[config.mk]
export PLATFORM = asap7
export DESIGN_NAME = bip_control
export DESIGN_NICKNAME = d
export VERILOG_FILES = /design/src/rtl/bip_pkg.sv /design/src/rtl/bip_decoder.sv /design/src/rtl/bip_control.sv
export SDC_FILE = /design/constraint.sdc
export NUM_CORES = 1
export LEC_CHECK = 0
export BUFFER_PORTS_ARGS = -buffer_cell BUFx3_ASAP7_75t_R
export CAP_MARGIN = 20
export CORE_ASPECT_RATIO = 1.5
export CORE_UTILIZATION = 50
export CORNER = WC
export CTS_BUF_LIST = BUFx8_ASAP7_75t_R BUFx16f_ASAP7_75t_R
export DETAILED_ROUTE_END_ITERATION = 10
export PLACE_DENSITY = 0.79
export SKIP_CTS_REPAIR_TIMING = 1
export SYNTH_ARGS = -nofsm -noshare
export SYNTH_HDL_FRONTEND = slang
export SYNTH_SLANG_ARGS = --single-unit
export TNS_END_PERCENT = 20
[constraint.sdc]
# times in ps, capacitances in fF
create_clock -name i_clk -period 439 [get_ports i_clk]
set_clock_uncertainty 10 [all_clocks]
set_input_delay 21.95 -clock i_clk [delete_from_list [all_inputs] [get_ports i_clk]]
set_output_delay 21.95 -clock i_clk [all_outputs]
set_load 2 [all_outputs]
[src/rtl/bip_pkg.sv]
// Shared definitions for the BIP control unit: word widths, opcodes,
// FSM state encoding and accumulator source select codes.
package bip_pkg;

    localparam int NB_BITS = 16;
    localparam int NB_ADDR = 11;
    localparam int NB_OPC  = 5;

    localparam logic [NB_OPC-1:0] OPC_HLT  = 5'b00000;
    localparam logic [NB_OPC-1:0] OPC_STO  = 5'b00001;
    localparam logic [NB_OPC-1:0] OPC_LD   = 5'b00010;
    localparam logic [NB_OPC-1:0] OPC_LDI  = 5'b00011;
    localparam logic [NB_OPC-1:0] OPC_ADD  = 5'b00100;
    localparam logic [NB_OPC-1:0] OPC_ADDI = 5'b00101;
    localparam logic [NB_OPC-1:0] OPC_SUB  = 5'b00110;
    localparam logic [NB_OPC-1:0] OPC_SUBI = 5'b00111;

    typedef enum logic [1:0] {
        ST_FETCH = 2'd0,
        ST_EXEC  = 2'd1,
        ST_HALT  = 2'd2
    } state_t;

    localparam logic [1:0] SEL_A_MEM = 2'b00;
    localparam logic [1:0] SEL_A_IMM = 2'b01;
    localparam logic [1:0] SEL_A_ALU = 2'b10;

endpackage

[src/rtl/bip_decoder.sv]
// Combinational opcode decoder: maps an opcode to the datapath/memory
// control bundle. Unknown opcodes decode to an all-zero (NOP) bundle.
module bip_decoder
    import bip_pkg::*;
(
    input  logic [NB_OPC-1:0] opc_i,
    output logic [1:0]        sel_a_o,
    output logic              sel_b_o,
    output logic              op_code_o,
    output logic              wr_acc_o,
    output logic              wr_ram_o,
    output logic              rd_ram_o
);

    always_comb begin
        sel_a_o   = SEL_A_MEM;
        sel_b_o   = 1'b0;
        op_code_o = 1'b0;
        wr_acc_o  = 1'b0;
        wr_ram_o  = 1'b0;
        rd_ram_o  = 1'b0;
        case (opc_i)
            OPC_STO: begin
                wr_ram_o = 1'b1;
            end
            OPC_LD: begin
                sel_a_o  = SEL_A_MEM;
                rd_ram_o = 1'b1;
                wr_acc_o = 1'b1;
            end
            OPC_LDI: begin
                sel_a_o  = SEL_A_IMM;
                wr_acc_o = 1'b1;
            end
            OPC_ADD: begin
                sel_a_o   = SEL_A_ALU;
                op_code_o = 1'b1;
                rd_ram_o  = 1'b1;
                wr_acc_o  = 1'b1;
            end
            OPC_ADDI: begin
                sel_a_o   = SEL_A_ALU;
                sel_b_o   = 1'b1;
                op_code_o = 1'b1;
                wr_acc_o  = 1'b1;
            end
            OPC_SUB: begin
                sel_a_o  = SEL_A_ALU;
                rd_ram_o = 1'b1;
                wr_acc_o = 1'b1;
            end
            OPC_SUBI: begin
                sel_a_o  = SEL_A_ALU;
                sel_b_o  = 1'b1;
                wr_acc_o = 1'b1;
            end
            default: ;
        endcase
    end

endmodule

[src/rtl/bip_control.sv]
// BIP control unit: FETCH/EXEC/HALT sequencer, program counter and
// instruction register. Define BIP_CYCLE_COUNTER_EN to add the o_cycles counter.
module bip_control
    import bip_pkg::*;
(
    input  logic               i_clk,
    input  logic               i_rst,
    input  logic               i_enable,
    input  logic [NB_BITS-1:0] i_instr,
    output logic [NB_ADDR-1:0] o_addr_pc,
    output logic [NB_ADDR-1:0] o_addr_data,
    output logic [NB_ADDR-1:0] o_data_ins,
    output logic [1:0]         o_sel_a,
    output logic               o_sel_b,
    output logic               o_wr_acc,
    output logic               o_op_code,
    output logic               o_wr_ram,
    output logic               o_rd_ram,
`ifdef BIP_CYCLE_COUNTER_EN
    output logic [31:0]        o_cycles,
`endif
    output logic               o_halt
);

    state_t             state_q, state_d;
    logic [NB_ADDR-1:0] pc_q, pc_d;
    logic [NB_BITS-1:0] ir_q, ir_d;

    logic [NB_OPC-1:0]  opcode;
    logic               is_hlt;
    logic               exec_active;

    logic [1:0]         dec_sel_a;
    logic               dec_sel_b;
    logic               dec_op_code;
    logic               dec_wr_acc;
    logic               dec_wr_ram;
    logic               dec_rd_ram;

    assign opcode = ir_q[NB_BITS-1 -: NB_OPC];
    assign is_hlt = (opcode == OPC_HLT);

    always_comb begin
        state_d = state_q;
        pc_d    = pc_q;
        ir_d    = ir_q;
        if (i_enable) begin
            case (state_q)
                ST_FETCH: begin
                    ir_d    = i_instr;
                    state_d = ST_EXEC;
                end
                ST_EXEC: begin
                    if (is_hlt) begin
                        state_d = ST_HALT;
                    end else begin
                        pc_d    = pc_q + 1'b1;
                        state_d = ST_FETCH;
                    end
                end
                ST_HALT: state_d = ST_HALT;
                default: state_d = ST_FETCH;
            endcase
        end
    end

    always_ff @(posedge i_clk) begin
        if (i_rst) begin
            state_q <= ST_FETCH;
            pc_q    <= '0;
            ir_q    <= '0;
        end else begin
            state_q <= state_d;
            pc_q    <= pc_d;
            ir_q    <= ir_d;
        end
    end

    bip_decoder u_decoder (
        .opc_i     (opcode),
        .sel_a_o   (dec_sel_a),
        .sel_b_o   (dec_sel_b),
        .op_code_o (dec_op_code),
        .wr_acc_o  (dec_wr_acc),
        .wr_ram_o  (dec_wr_ram),
        .rd_ram_o  (dec_rd_ram)
    );

    // A stalled or resetting EXEC must not leak strobes into the datapath.
    assign exec_active = (state_q == ST_EXEC) && i_enable && !i_rst;

    assign o_addr_pc   = pc_q;
    assign o_addr_data = ir_q[NB_ADDR-1:0];
    assign o_data_ins  = ir_q[NB_ADDR-1:0];
    assign o_sel_a     = exec_active ? dec_sel_a : SEL_A_MEM;
    assign o_sel_b     = exec_active & dec_sel_b;
    assign o_op_code   = exec_active & dec_op_code;
    assign o_wr_acc    = exec_active & dec_wr_acc;
    assign o_wr_ram    = exec_active & dec_wr_ram;
    assign o_rd_ram    = exec_active & dec_rd_ram;
    assign o_halt      = (state_q == ST_HALT);

`ifdef BIP_CYCLE_COUNTER_EN
    logic [31:0] cycles_q, cycles_d;
    logic        count_en;

    // The EXEC of HLT is not counted, so the frozen value is the cycles spent running.
    assign count_en = i_enable && (state_q != ST_HALT) && !((state_q == ST_EXEC) && is_hlt);

    always_comb begin
        cycles_d = cycles_q;
        if (count_en && (cycles_q != 32'hFFFF_FFFF)) begin
            cycles_d = cycles_q + 32'd1;
        end
    end

    always_ff @(posedge i_clk) begin
        if (i_rst) begin
            cycles_q <= '0;
        end else begin
            cycles_q <= cycles_d;
        end
    end

    assign o_cycles = cycles_q;
`endif

endmodule

==> results.tsv, run 1 <==
stage	metric	value	unit
floorplanning	Core ar.	42.3	um^2
synth	Synth Cell Area	22.2	um^2
critical_path	R2R depth	4	
floorplanning	Initial Utilization	52.6	%
sta	Worst slew margin	59.4	%
synth	share of flip-flops with an asynchronous set or reset	0	%
global_routing	first-pass GRT wire length	648	um
route	Antenna Nets Post-Route	0	
synth	main combinational cell family by area after synthesis	simple AND/OR/NAND/NOR gates	
clock_tree	clk sinks	29	
route	M4 WL	40	um
sta	final hold vios	0	
worst_hold_path	hold wc startpoint	i_rst	
placed_design	HPWL Detailed	309	um
worst_hold_path	Hold Path Cell Cnt	4	
critical_path	R2R Setup Slk	54	ps
placed_design	GP Congestion	0.499	
pwr	pwr/cell area	5670	mW/mm^2
clock_tree	CTS Buffer Depth	2	
route	max layer used	M5	
pwr	VDD IR max	3640	uV
synth	area share of the largest cell type after synthesis	38.1	%
critical_path	Worst Setup Start Kind	flop	
synth	area share of xor/xnor cells in the synthesized design	1.51	%
floorplanning	Std-Cell Rows	29	
synth	synth cell count leaders	BUFx2, DFFHQNx1, INVx1, NAND2x1, OA211x2	
sta	RSZ-0062 raised after global routing	false	
synth	Mean Syn Cell Area	0.116	um^2
synth	Syn Nets	211	
sta	fin crit share	96.5	%
run_status	outcome	finished clean	
sta	Max Slew Vio Count	0	
floorplanning	Die ar.	75.7	um^2
synth	Adder-Cell Fraction of Synth Area	0	%
floorplanning	# IOs	60	
sta	setup_tns	0	ps
synth	sequential element share of the synthesized area	38.1	%
synth	Synth cell types	25	
sta	Setup Viol. Count Final	0	
clock_tree	CTS Buf Count	5	
layout	Nets	261	
floorplanning	die height	10.2	um
pwr	static leakage power	418	nW
global_routing	via count of the first global-routing pass	1602	
route	drt via density	5.60	
synth	Synth area leader	DFFHQNx1	
critical_path	Required @ worst endpoint	407	ps
clock_tree	clock slew at reported path FFs	20	ps
critical_path	crit path kind	reg -> out	
global_routing	largest net degree at the start of global routing	28	
synth	Gate Count Post-Synth	192	
sta	fmax	2.36	GHz
placed_design	IO buf count	59	
critical_path	Worst Setup End Kind	primary output	
layout	ANT cells	0	
layout	synthesis-to-finish area growth	30.9	%
clock_tree	H-tree depth	2	
synth	simple-gate portion of the synthesized area	22.8	%
route	Routed WL per cell	1.38	um
synth	compound-cell area share of the yosys netlist	15.6	%
clock_tree	Clock Latency Late Sink	65	ps
worst_hold_path	Hold Path End	o_addr_pc[10]	
route	WL M3	199	um
route	drt total wl	414	um
synth	YS warnings	1	
synth	Synth Flop Type	DFFHQNx1	
global_routing	gr usage total	6.58	%
synth	register bit count reported by yosys	29	
synth	count leader, synth	BUFx2	
route	routed via count	1687	
critical_path	r2r startpoint	o_addr_pc[4]	
critical_path	WP data arrival	392	ps
route	DR DRC count	0	
global_routing	GRT Residual Overflow	0	
layout	share of cells above drive strength 1	54.3	%
floorplanning	die width	7.44	um
route	DR iter-0 viols	50	
pwr	overall power	0.165	mW
critical_path	largest fanout on the critical path	6	
route	drt first pass iters	2	
sta	Tmin final	424	ps
worst_hold_path	Hold Path Class	in -> reg	
sta	measured slew at the worst slew-check pin	130	ps
synth	synth top area cells	DFFHQNx1, BUFx2, OA211x2	
route	M2 wire length	144	um
clock_tree	CTS tree	built	
critical_path	worst reg2reg endpoint	o_addr_pc[7]	
clock_tree	root buffer selected by CTS	BUFx8	
run	max-cap violations	0	
critical_path	CP Launch Point	state_q[0]	
kinds of logic after synthesis:
logic type / count (synthesis)
buffers and inverters: 77
and+or+nand+nor: 54
AOI/OAI and AO/OA: 30
xor gates and xnor gates: 2
DFF: 29
final cells by class:
class | instances | area, um^2
multi-input cells | 86 | 8.88
well taps | 58 | 1.69
clock inverters | 1 | 0.0583
flip-flops and latches | 29 | 8.46
repair buffers | 91 | 7.51
fillers | 233 | 13.2
clock buffers | 7 | 1.22
inverters | 29 | 1.27
registers in the layout (all words and copies together), names as in the netlist:
register   count
ir_q          16
o_addr_pc     11
state_q        2
metrics by stage:
stage          instance area (um^2)  std cells  util (%)  setup slack (ps)  hold WS [ps]
2_1_floorplan                  22.2        192         -              52.6          6.82
3_3_place_gp                   26.3        273      62.3              53.8          36.4
3_5_place_dp                   26.3        273      62.3              48.3          37.4
4_1_cts                        27.6        281      65.3              6.63         -34.7
5_1_grt                        29.1        301      68.8              4.25          6.61
6_report                       29.1        301      68.8              15.2          4.87
routing by layer:
| layer | GRT usage [%] | vias to the layer above |
|---|---|---|
| M4 | 3.73 | 30 |
| M2 | 12.7 | 858 |
| M6 | 0 | 0 |
| M3 | 12.6 | 110 |
| M7 | 0 | - |
| M5 | 3.28 | 0 |
| M1 | - | 689 |
cells in the final DEF, fill, tap and decap left out, types with 3 or more instances in the layout:
cell      instances
BUFx8             7
AND2x2            6
OR5x1             3
AND3x2            3
AND4x1            3
OR4x1             3
INVx1            29
OAI21x1           8
BUFx2            31
DFFHQNx1         29
BUFx3            60
OR3x1             7
AND5x1            3
OA211x2          19
NAND2x1          19
report_power, final:
part           switching [mW]  leakage (nW)  internal (mW)
combinational          0.0146           316         0.0172
clock                  0.0212          23.8         0.0425
sequential            0.00245          78.1         0.0666
critical path, stage by stage (launching register included):
cell	delay, ps
DFFHQNx1	100
INVx1	29
AND4x2	62
AND2x2	39
AND5x1	64
BUFx3	32
worst max-delay path by stage:
stage,depth (start not counted),slack (ps),endpoint
global route,5,4,o_wr_ram
CTS,5,7,o_wr_ram
finish,5,15,o_wr_ram
detailed placement,4,48,o_addr_pc[6]
floorplan,5,53,o_addr_pc[6]
global placement,4,54,o_addr_pc[6]
(Power assumes the default switching activity.)
==> inputs of run 2 (changes only) <==
--- a/config.mk
+++ b/config.mk
@@ -7,13 +7,16 @@
 export LEC_CHECK = 0
 export BUFFER_PORTS_ARGS = -buffer_cell BUFx3_ASAP7_75t_R
 export CAP_MARGIN = 20
+export CELL_PAD_IN_SITES_DETAIL_PLACEMENT = 0
+export CELL_PAD_IN_SITES_GLOBAL_PLACEMENT = 1
 export CORE_ASPECT_RATIO = 1.5
-export CORE_UTILIZATION = 50
+export CORE_UTILIZATION = 38
 export CORNER = WC
 export CTS_BUF_LIST = BUFx8_ASAP7_75t_R BUFx16f_ASAP7_75t_R
 export DETAILED_ROUTE_END_ITERATION = 10
-export PLACE_DENSITY = 0.79
+export PLACE_DENSITY = 0.8
 export SKIP_CTS_REPAIR_TIMING = 1
+export SLEW_MARGIN = 0
 export SYNTH_ARGS = -nofsm -noshare
 export SYNTH_HDL_FRONTEND = slang
 export SYNTH_SLANG_ARGS = --single-unit
==> run 2 against run 1 <==
Maximum frequency grew 0.72%. Wire length grew 2.4%. First-iteration DRC count shrank 76%. Die area grew 24%. Final cell count grew 3.7%.
==> results.tsv, run 2 (synthesis results as in run 1) <==
stage	metric	value	unit	change
run_status	outcome	finished clean		
clock_tree	H-tree depth	2		unchanged
pwr	static leakage power	412	nW	-1.4%
sta	Setup Viol. Count Final	0		unchanged
placed_design	GP Congestion	0.498		about the same
floorplanning	# IOs	60		unchanged
layout	Top reg by flops	ir_q		
pwr	VDD IR max	1610	uV	-56%
sta	fin crit share	95.9	%	-0.69 points
layout	Largest register FFs	16		unchanged
floorplanning	Std-Cell Rows	34		+17%
route	Routed WL per cell	1.36	um	-1.2%
route	routed via count	1671		-0.95%
critical_path	max incr delay on CP	97	ps	-3 ps
floorplanning	Initial Utilization	39.0	%	-14 points
clock_tree	root buffer selected by CTS	BUFx8		
global_routing	largest net degree at the start of global routing	28		unchanged
clock_tree	Clock Latency Late Sink	65	ps	about the same
layout	share of cells above drive strength 1	53.7	%	-0.63 points
global_routing	first-pass GRT wire length	678	um	+4.6%
sta	Tmin final	421	ps	-3.02 ps
worst_hold_path	Hold Path Cell Cnt	4		unchanged
pwr	Comb pwr share	20.7	%	+1.3 points
critical_path	crit path cell chain	INVx1 > AND4x1 > AND2x2 > AND5x1 > BUFx3		
sta	measured slew at the worst slew-check pin	129	ps	-1.26 ps
global_routing	gr usage total	5.75	%	-0.83 points
pwr	Sw Ratio	25.3	%	+2.1 points
critical_path	WP data arrival	389	ps	-3 ps
sta	WHS	5.24	ps	+0.372 ps
pwr	Clk network pwr share	34.7	%	-4.0 points
placed_design	IO buf count	59		unchanged
pwr	Psw	0.0392	mW	+2.4%
pwr	pwr/cell area	5310	mW/mm^2	-6.4%
layout	synthesis-to-finish area growth	31.3	%	
sta	RSZ-0062 raised after global routing	false		
run	max-cap violations	0		unchanged
critical_path	Worst Setup Start Kind	flop		
pwr	internal power	0.115	mW	-8.8%
critical_path	Critical Path End	o_sel_a[0]		
route	drt via density	5.36		-4.4%
critical_path	crit path kind	reg -> out		
sta	setup_tns	0	ps	unchanged
route	drt total wl	424	um	+2.4%
floorplanning	die width	8.24	um	+11%
layout	most frequent cells in the layout	BUFx3, BUFx2, INVx1		
route	DR iter-0 viols	12		-76%
critical_path	R2R depth	4		unchanged
critical_path	Worst Setup End Kind	primary output		
worst_hold_path	Hold Path Class	in -> reg		
critical_path	slowest CP cell	DFFHQNx1		
critical_path	R2R Setup Slk	50	ps	-4 ps
clock_tree	CTS Buf Count	5		unchanged
critical_path	worst reg2reg endpoint	o_addr_pc[6]		
global_routing	via count of the first global-routing pass	1606		+0.25%
critical_path	largest fanout on the critical path	5		-1
clock_tree	clk sinks	29		unchanged
layout	FILL cells	324		+39%
global_routing	GRT Residual Overflow	0		unchanged
route	Antenna Nets Post-Route	0		unchanged
layout	ANT cells	0		unchanged
pwr	sequential share of power	44.6	%	+2.7 points
floorplanning	die height	11.4	um	+12%
placed_design	HPWL Detailed	316	um	+2.6%
sta	fmax	2.38	GHz	+0.72%
route	drt first pass iters	2		unchanged
floorplanning	Die ar.	93.7	um^2	+24%
floorplanning	Core ar.	57.0	um^2	+35%
layout	Nets	262		+0.38%
sta	Max Slew Vio Count	0		unchanged
clock_tree	clock slew at reported path FFs	20	ps	about the same
critical_path	r2r startpoint	o_addr_pc[4]		
sta	final hold vios	0		unchanged
critical_path	Required @ worst endpoint	407	ps	about the same
route	DR DRC count	0		unchanged
clock_tree	CTS Buffer Depth	2		unchanged
layout	commonest non-fill, non-tap cell in the layout	BUFx3		
critical_path	CP Launch Point	state_q[0]		
sta	Worst slew margin	59.8	%	+0.39 points
clock_tree	CTS tree	built		
[run 2: area by class of cell]
cell class | count | area (um^2) | area share (%)
clock buffer | 5 | 0.875 | 3.00
tap | 68 | 1.98 | 6.80
inverter | 29 | 1.27 | 4.35
clock inverter | 3 | 0.160 | 0.550
timing repair buffer | 92 | 7.57 | 25.9
sequential | 29 | 8.46 | 29.0
multi-input combinational | 86 | 8.86 | 30.4
[run 2: metrics by stage]
step,utilization (%),std cells,instance area [um^2],setup WS [ps],total power [mW]
4_1_cts,48.5,291,27.6,3.38,0.153
6_report,51.2,312,29.2,18.2,0.155
3_5_place_dp,46.7,283,26.6,46.0,0.100
5_1_grt,51.2,312,29.2,1.71,0.160
3_3_place_gp,46.7,283,26.6,53.2,0.100
2_1_floorplan,-,192,22.2,52.6,0.0958
[run 2: worst min-delay path by stage]
| stage | slack (ps) | from | end |
|---|---|---|---|
| 4_1_cts | -35 | i_rst | state_q[0] |
| 3_5_place_dp | 38 | i_rst | state_q[0] |
| 5_1_grt | 6 | i_rst | o_addr_pc[10] |
| 3_3_place_gp | 37 | i_rst | state_q[0] |
| 2_1_floorplan | 7 | i_rst | state_q[0] |
| 6_report | 5 | i_rst | o_addr_pc[10] |
[run 2: layer usage]
metal | track usage (%) | wire [um] | up-vias
M3 | 11.4 | 202 | 104
M4 | 3.29 | 45 | 41
M2 | 10.6 | 142 | 835
M5 | 3.13 | 32 | 0
M1 | - | - | 691
M6 | 0 | 0 | 0
M7 | 0 | 0 | -
[run 2: power groups by stage]
| stage | Combinational (mW) | Clock, mW | Sequential, mW |
|---|---|---|---|
| after floorplan | 0.0241 | 0 | 0.0716 |
| final | 0.0321 | 0.0537 | 0.0690 |
| after CTS | 0.0297 | 0.0545 | 0.0691 |
| after global placement | 0.0294 | 0 | 0.0710 |
| after global routing | 0.0339 | 0.0566 | 0.0692 |
| after detailed placement | 0.0295 | 0 | 0.0709 |
[run 2: worst max-delay path: cells and delay by family (launching register included)]
kind	cells	cell delay (ps)
and+or+nand+nor	3	167
DFF	1	97
buffers and inverters	2	58
==> inputs of run 3 (changes only) <==
--- a/config.mk
+++ b/config.mk
@@ -14,10 +14,12 @@
 export CORNER = WC
 export CTS_BUF_LIST = BUFx8_ASAP7_75t_R BUFx16f_ASAP7_75t_R
 export DETAILED_ROUTE_END_ITERATION = 10
-export PLACE_DENSITY = 0.8
+export PLACE_DENSITY = 0.79
 export SKIP_CTS_REPAIR_TIMING = 1
 export SLEW_MARGIN = 0
 export SYNTH_ARGS = -nofsm -noshare
 export SYNTH_HDL_FRONTEND = slang
+export SYNTH_HIERARCHICAL = 1
+export SYNTH_MINIMUM_KEEP_SIZE = 0
 export SYNTH_SLANG_ARGS = --single-unit
 export TNS_END_PERCENT = 20
==> run 3 against run 2 <==
Clock power rose by 20%. Register-to-register slack worse by 8 ps. Wire length shrank 2.4%. Via count increased by 2.4%. Final cell count grew 4.2%. Clock-buffer cell count is 2 higher. Final area increased by 4.0%. Maximum frequency rose by 6.1%. Core utilization shrank 1.2 points. Critical path depth is the same. Largest power group unchanged.
==> results.tsv, run 3 <==
stage	metric	value	unit	change
run_status	outcome	finished clean		
synth	synth top area cells	DFFHQNx1, BUFx2, OA211x2		
clock_tree	H-tree depth	2		unchanged
sta	Setup Viol. Count Final	0		unchanged
floorplanning	Die ar.	99.4	um^2	+6.1%
layout	Largest register FFs	16		unchanged
floorplanning	Std-Cell Rows	35		+2.9%
placed_design	GP Congestion	0.519		+4.1%
clock_tree	root buffer selected by CTS	BUFx8		
clock_tree	CTS Buffer Depth	2		unchanged
route	drt first pass iters	2		unchanged
route	drt total wl	414	um	-2.4%
layout	Top reg by flops	ir_q		
floorplanning	die width	8.48	um	+2.9%
global_routing	via count of the first global-routing pass	1566		-2.5%
pwr	static leakage power	422	nW	+2.5%
layout	synthesis-to-finish area growth	26.7	%	
critical_path	worst reg2reg endpoint	o_addr_pc[5]		
floorplanning	die height	11.7	um	+3.1%
layout	ANT cells	0		unchanged
global_routing	largest net degree at the start of global routing	34		+21%
layout	commonest non-fill, non-tap cell in the layout	BUFx3		
layout	FILL cells	355		+9.6%
critical_path	largest fanout on the critical path	10		+5
floorplanning	Core ar.	60.7	um^2	+6.5%
synth	Synth cell types	29		+16%
layout	Nets	273		+4.2%
pwr	pwr/cell area	5490	mW/mm^2	+3.5%
synth	synth cell count leaders	BUFx2, INVx1, DFFHQNx1, OA211x2, NAND2x1		
worst_hold_path	Hold Path Class	in -> reg		
route	Antenna Nets Post-Route	0		unchanged
sta	Worst slew margin	48.6	%	-11 points
route	DR DRC count	0		unchanged
synth	sequential element share of the synthesized area	35.3	%	-2.7 points
worst_hold_path	Hold Path Cell Cnt	4		unchanged
placed_design	HPWL Detailed	318	um	+0.35%
pwr	VDD IR max	1260	uV	-22%
pwr	overall power	0.167	mW	+7.6%
sta	Max Slew Vio Count	0		unchanged
critical_path	crit path kind	reg -> reg		
layout	area of the multi-input gates	9.84	um^2	+11%
critical_path	R2R depth	5		+1
clock_tree	CTS Buf Count	5		unchanged
critical_path	r2r startpoint	ir_q[14]		
synth	Mean Syn Cell Area	0.113	um^2	-2.4%
critical_path	Worst Setup Start Kind	flop		
synth	Synth area leader	DFFHQNx1		
sta	Tmin final	397	ps	-24.2 ps
sta	measured slew at the worst slew-check pin	164	ps	+35.8 ps
placed_design	Placed Cells	298		+5.3%
sta	final hold vios	0		unchanged
route	DR iter-0 viols	26		+14
worst_hold_path	Hold Path End	o_addr_pc[6]		
clock_tree	CTS tree	built		
critical_path	R2R Setup Slk	42	ps	-8 ps
sta	setup_tns	0	ps	unchanged
sta	fin crit share	90.4	%	-5.5 points
clock_tree	Clock Latency Late Sink	65	ps	about the same
synth	area share of the largest cell type after synthesis	35.3	%	-2.7 points
run	max-cap violations	0		unchanged
sta	RSZ-0062 raised after global routing	false		
synth	count leader, synth	BUFx2		
layout	share of cells above drive strength 1	51.8	%	-1.9 points
critical_path	Worst Setup End Kind	flop		
route	Routed WL per cell	1.27	um	-6.3%
synth	share of flip-flops with an asynchronous set or reset	0	%	unchanged
sta	fmax	2.52	GHz	+6.1%
synth	Syn Nets	231		+9.5%
critical_path	WP data arrival	447	ps	+58 ps
synth	Gate Count Post-Synth	212		+10%
route	drt via density	5.26		-1.7%
floorplanning	Initial Utilization	39.4	%	+0.45 points
route	routed via count	1711		+2.4%
layout	Finished Layout Cells	325		+4.2%
clock_tree	clock slew at reported path FFs	20	ps	about the same
placed_design	IO buf count	59		unchanged
critical_path	CP Launch Point	ir_q[14]		
global_routing	gr usage total	5.25	%	-0.50 points
critical_path	Required @ worst endpoint	489	ps	+82 ps
synth	Synth Flop Type	DFFHQNx1		
synth	Synth Cell Area	23.9	um^2	+7.7%
sta	WHS	11.4	ps	+6.11 ps
layout	most frequent cells in the layout	BUFx3, INVx1, DFFHQNx1		
floorplanning	# IOs	60		unchanged
clock_tree	clk sinks	29		unchanged
synth	register bit count reported by yosys	29		unchanged
synth	YS warnings	33		+32
global_routing	GRT Residual Overflow	0		unchanged
global_routing	first-pass GRT wire length	656	um	-3.2%
layout	register area	8.46	um^2	unchanged
worst_hold_path	hold wc startpoint	i_rst		
==> run 3: cell types whose count changed after synthesis, sizes merged, moves of 2 or more <==
cell	previous run	this run
AND2	6	4
OA21	1	5
AO21	1	3
INV	29	35
BUF	48	51
AND3	5	14
OAI21	8	6
NOR2	2	5
NAND2	19	16
==> run 3: metrics by stage <==
| step | instance area, um^2 | util [%] | setup WS, ps |
|---|---|---|---|
| after global routing | 30.3 | 50.0 | 28.5 |
| after global placement | 27.7 | 45.6 | 43.5 |
| after CTS | 29.0 | 47.7 | 38.9 |
| after detailed placement | 27.7 | 45.6 | 38.0 |
| after floorplan | 23.9 | - | 48.0 |
| final | 30.3 | 50.0 | 42.4 |
==> run 3: worst max path at each step <==
stage,slack (ps),end,cells past startpoint
finish,42,o_addr_pc[5],5
floorplan,48,o_addr_pc[9],5
CTS,39,o_addr_pc[5],5
global route,29,o_addr_pc[8],5
global placement,43,o_addr_pc[8],5
detailed placement,38,o_addr_pc[8],5
==> run 3: cell families after synthesis <==
group	Yosys count	synth area share, %
XOR/XNOR	1	0.670
flip-flops	29	35.3
AND/OR/NAND/NOR	61	24.1
buffers and inverters	86	23.6
AO/OA/AOI/OAI	35	16.4
==> run 3: where the power goes <==
part	internal, mW	leakage, nW	total [mW]	switching [mW]
sequential	0.0665	78.1	0.0693	0.00270
combinational	0.0178	320	0.0330	0.0148
clock	0.0425	23.8	0.0644	0.0218
total	0.127	422	0.167	0.0393
==> run 3: final cells by class <==
class                           instances  area share [%]
Clock buffer                            7            4.04
Sequential cell                        29            27.9
Inverter                               35            5.05
Multi-Input combinational cell         97            32.4
Timing Repair Buffer                   86            23.7
Tap cell                               70            6.73
Clock inverter                          1           0.192
==> run 3: metal layers <==
| layer | GRT usage, % | up-vias | wire [um] |
|---|---|---|---|
| M1 | - | 737 | - |
| M2 | 10.3 | 848 | 153 |
| M3 | 9.49 | 88 | 190 |
| M4 | 3.20 | 38 | 39 |
| M5 | 3.13 | 0 | 31 |
| M6 | 0 | 0 | 0 |
| M7 | 0 | - | 0 |
==> run 3: worst max-delay path, stage by stage (launching register included) <==
cell and delay [ps]:
DFFHQNx1 89, AND5x1 56, OR5x1 95, BUFx3 54
OR2x2 40, AO32x1 46
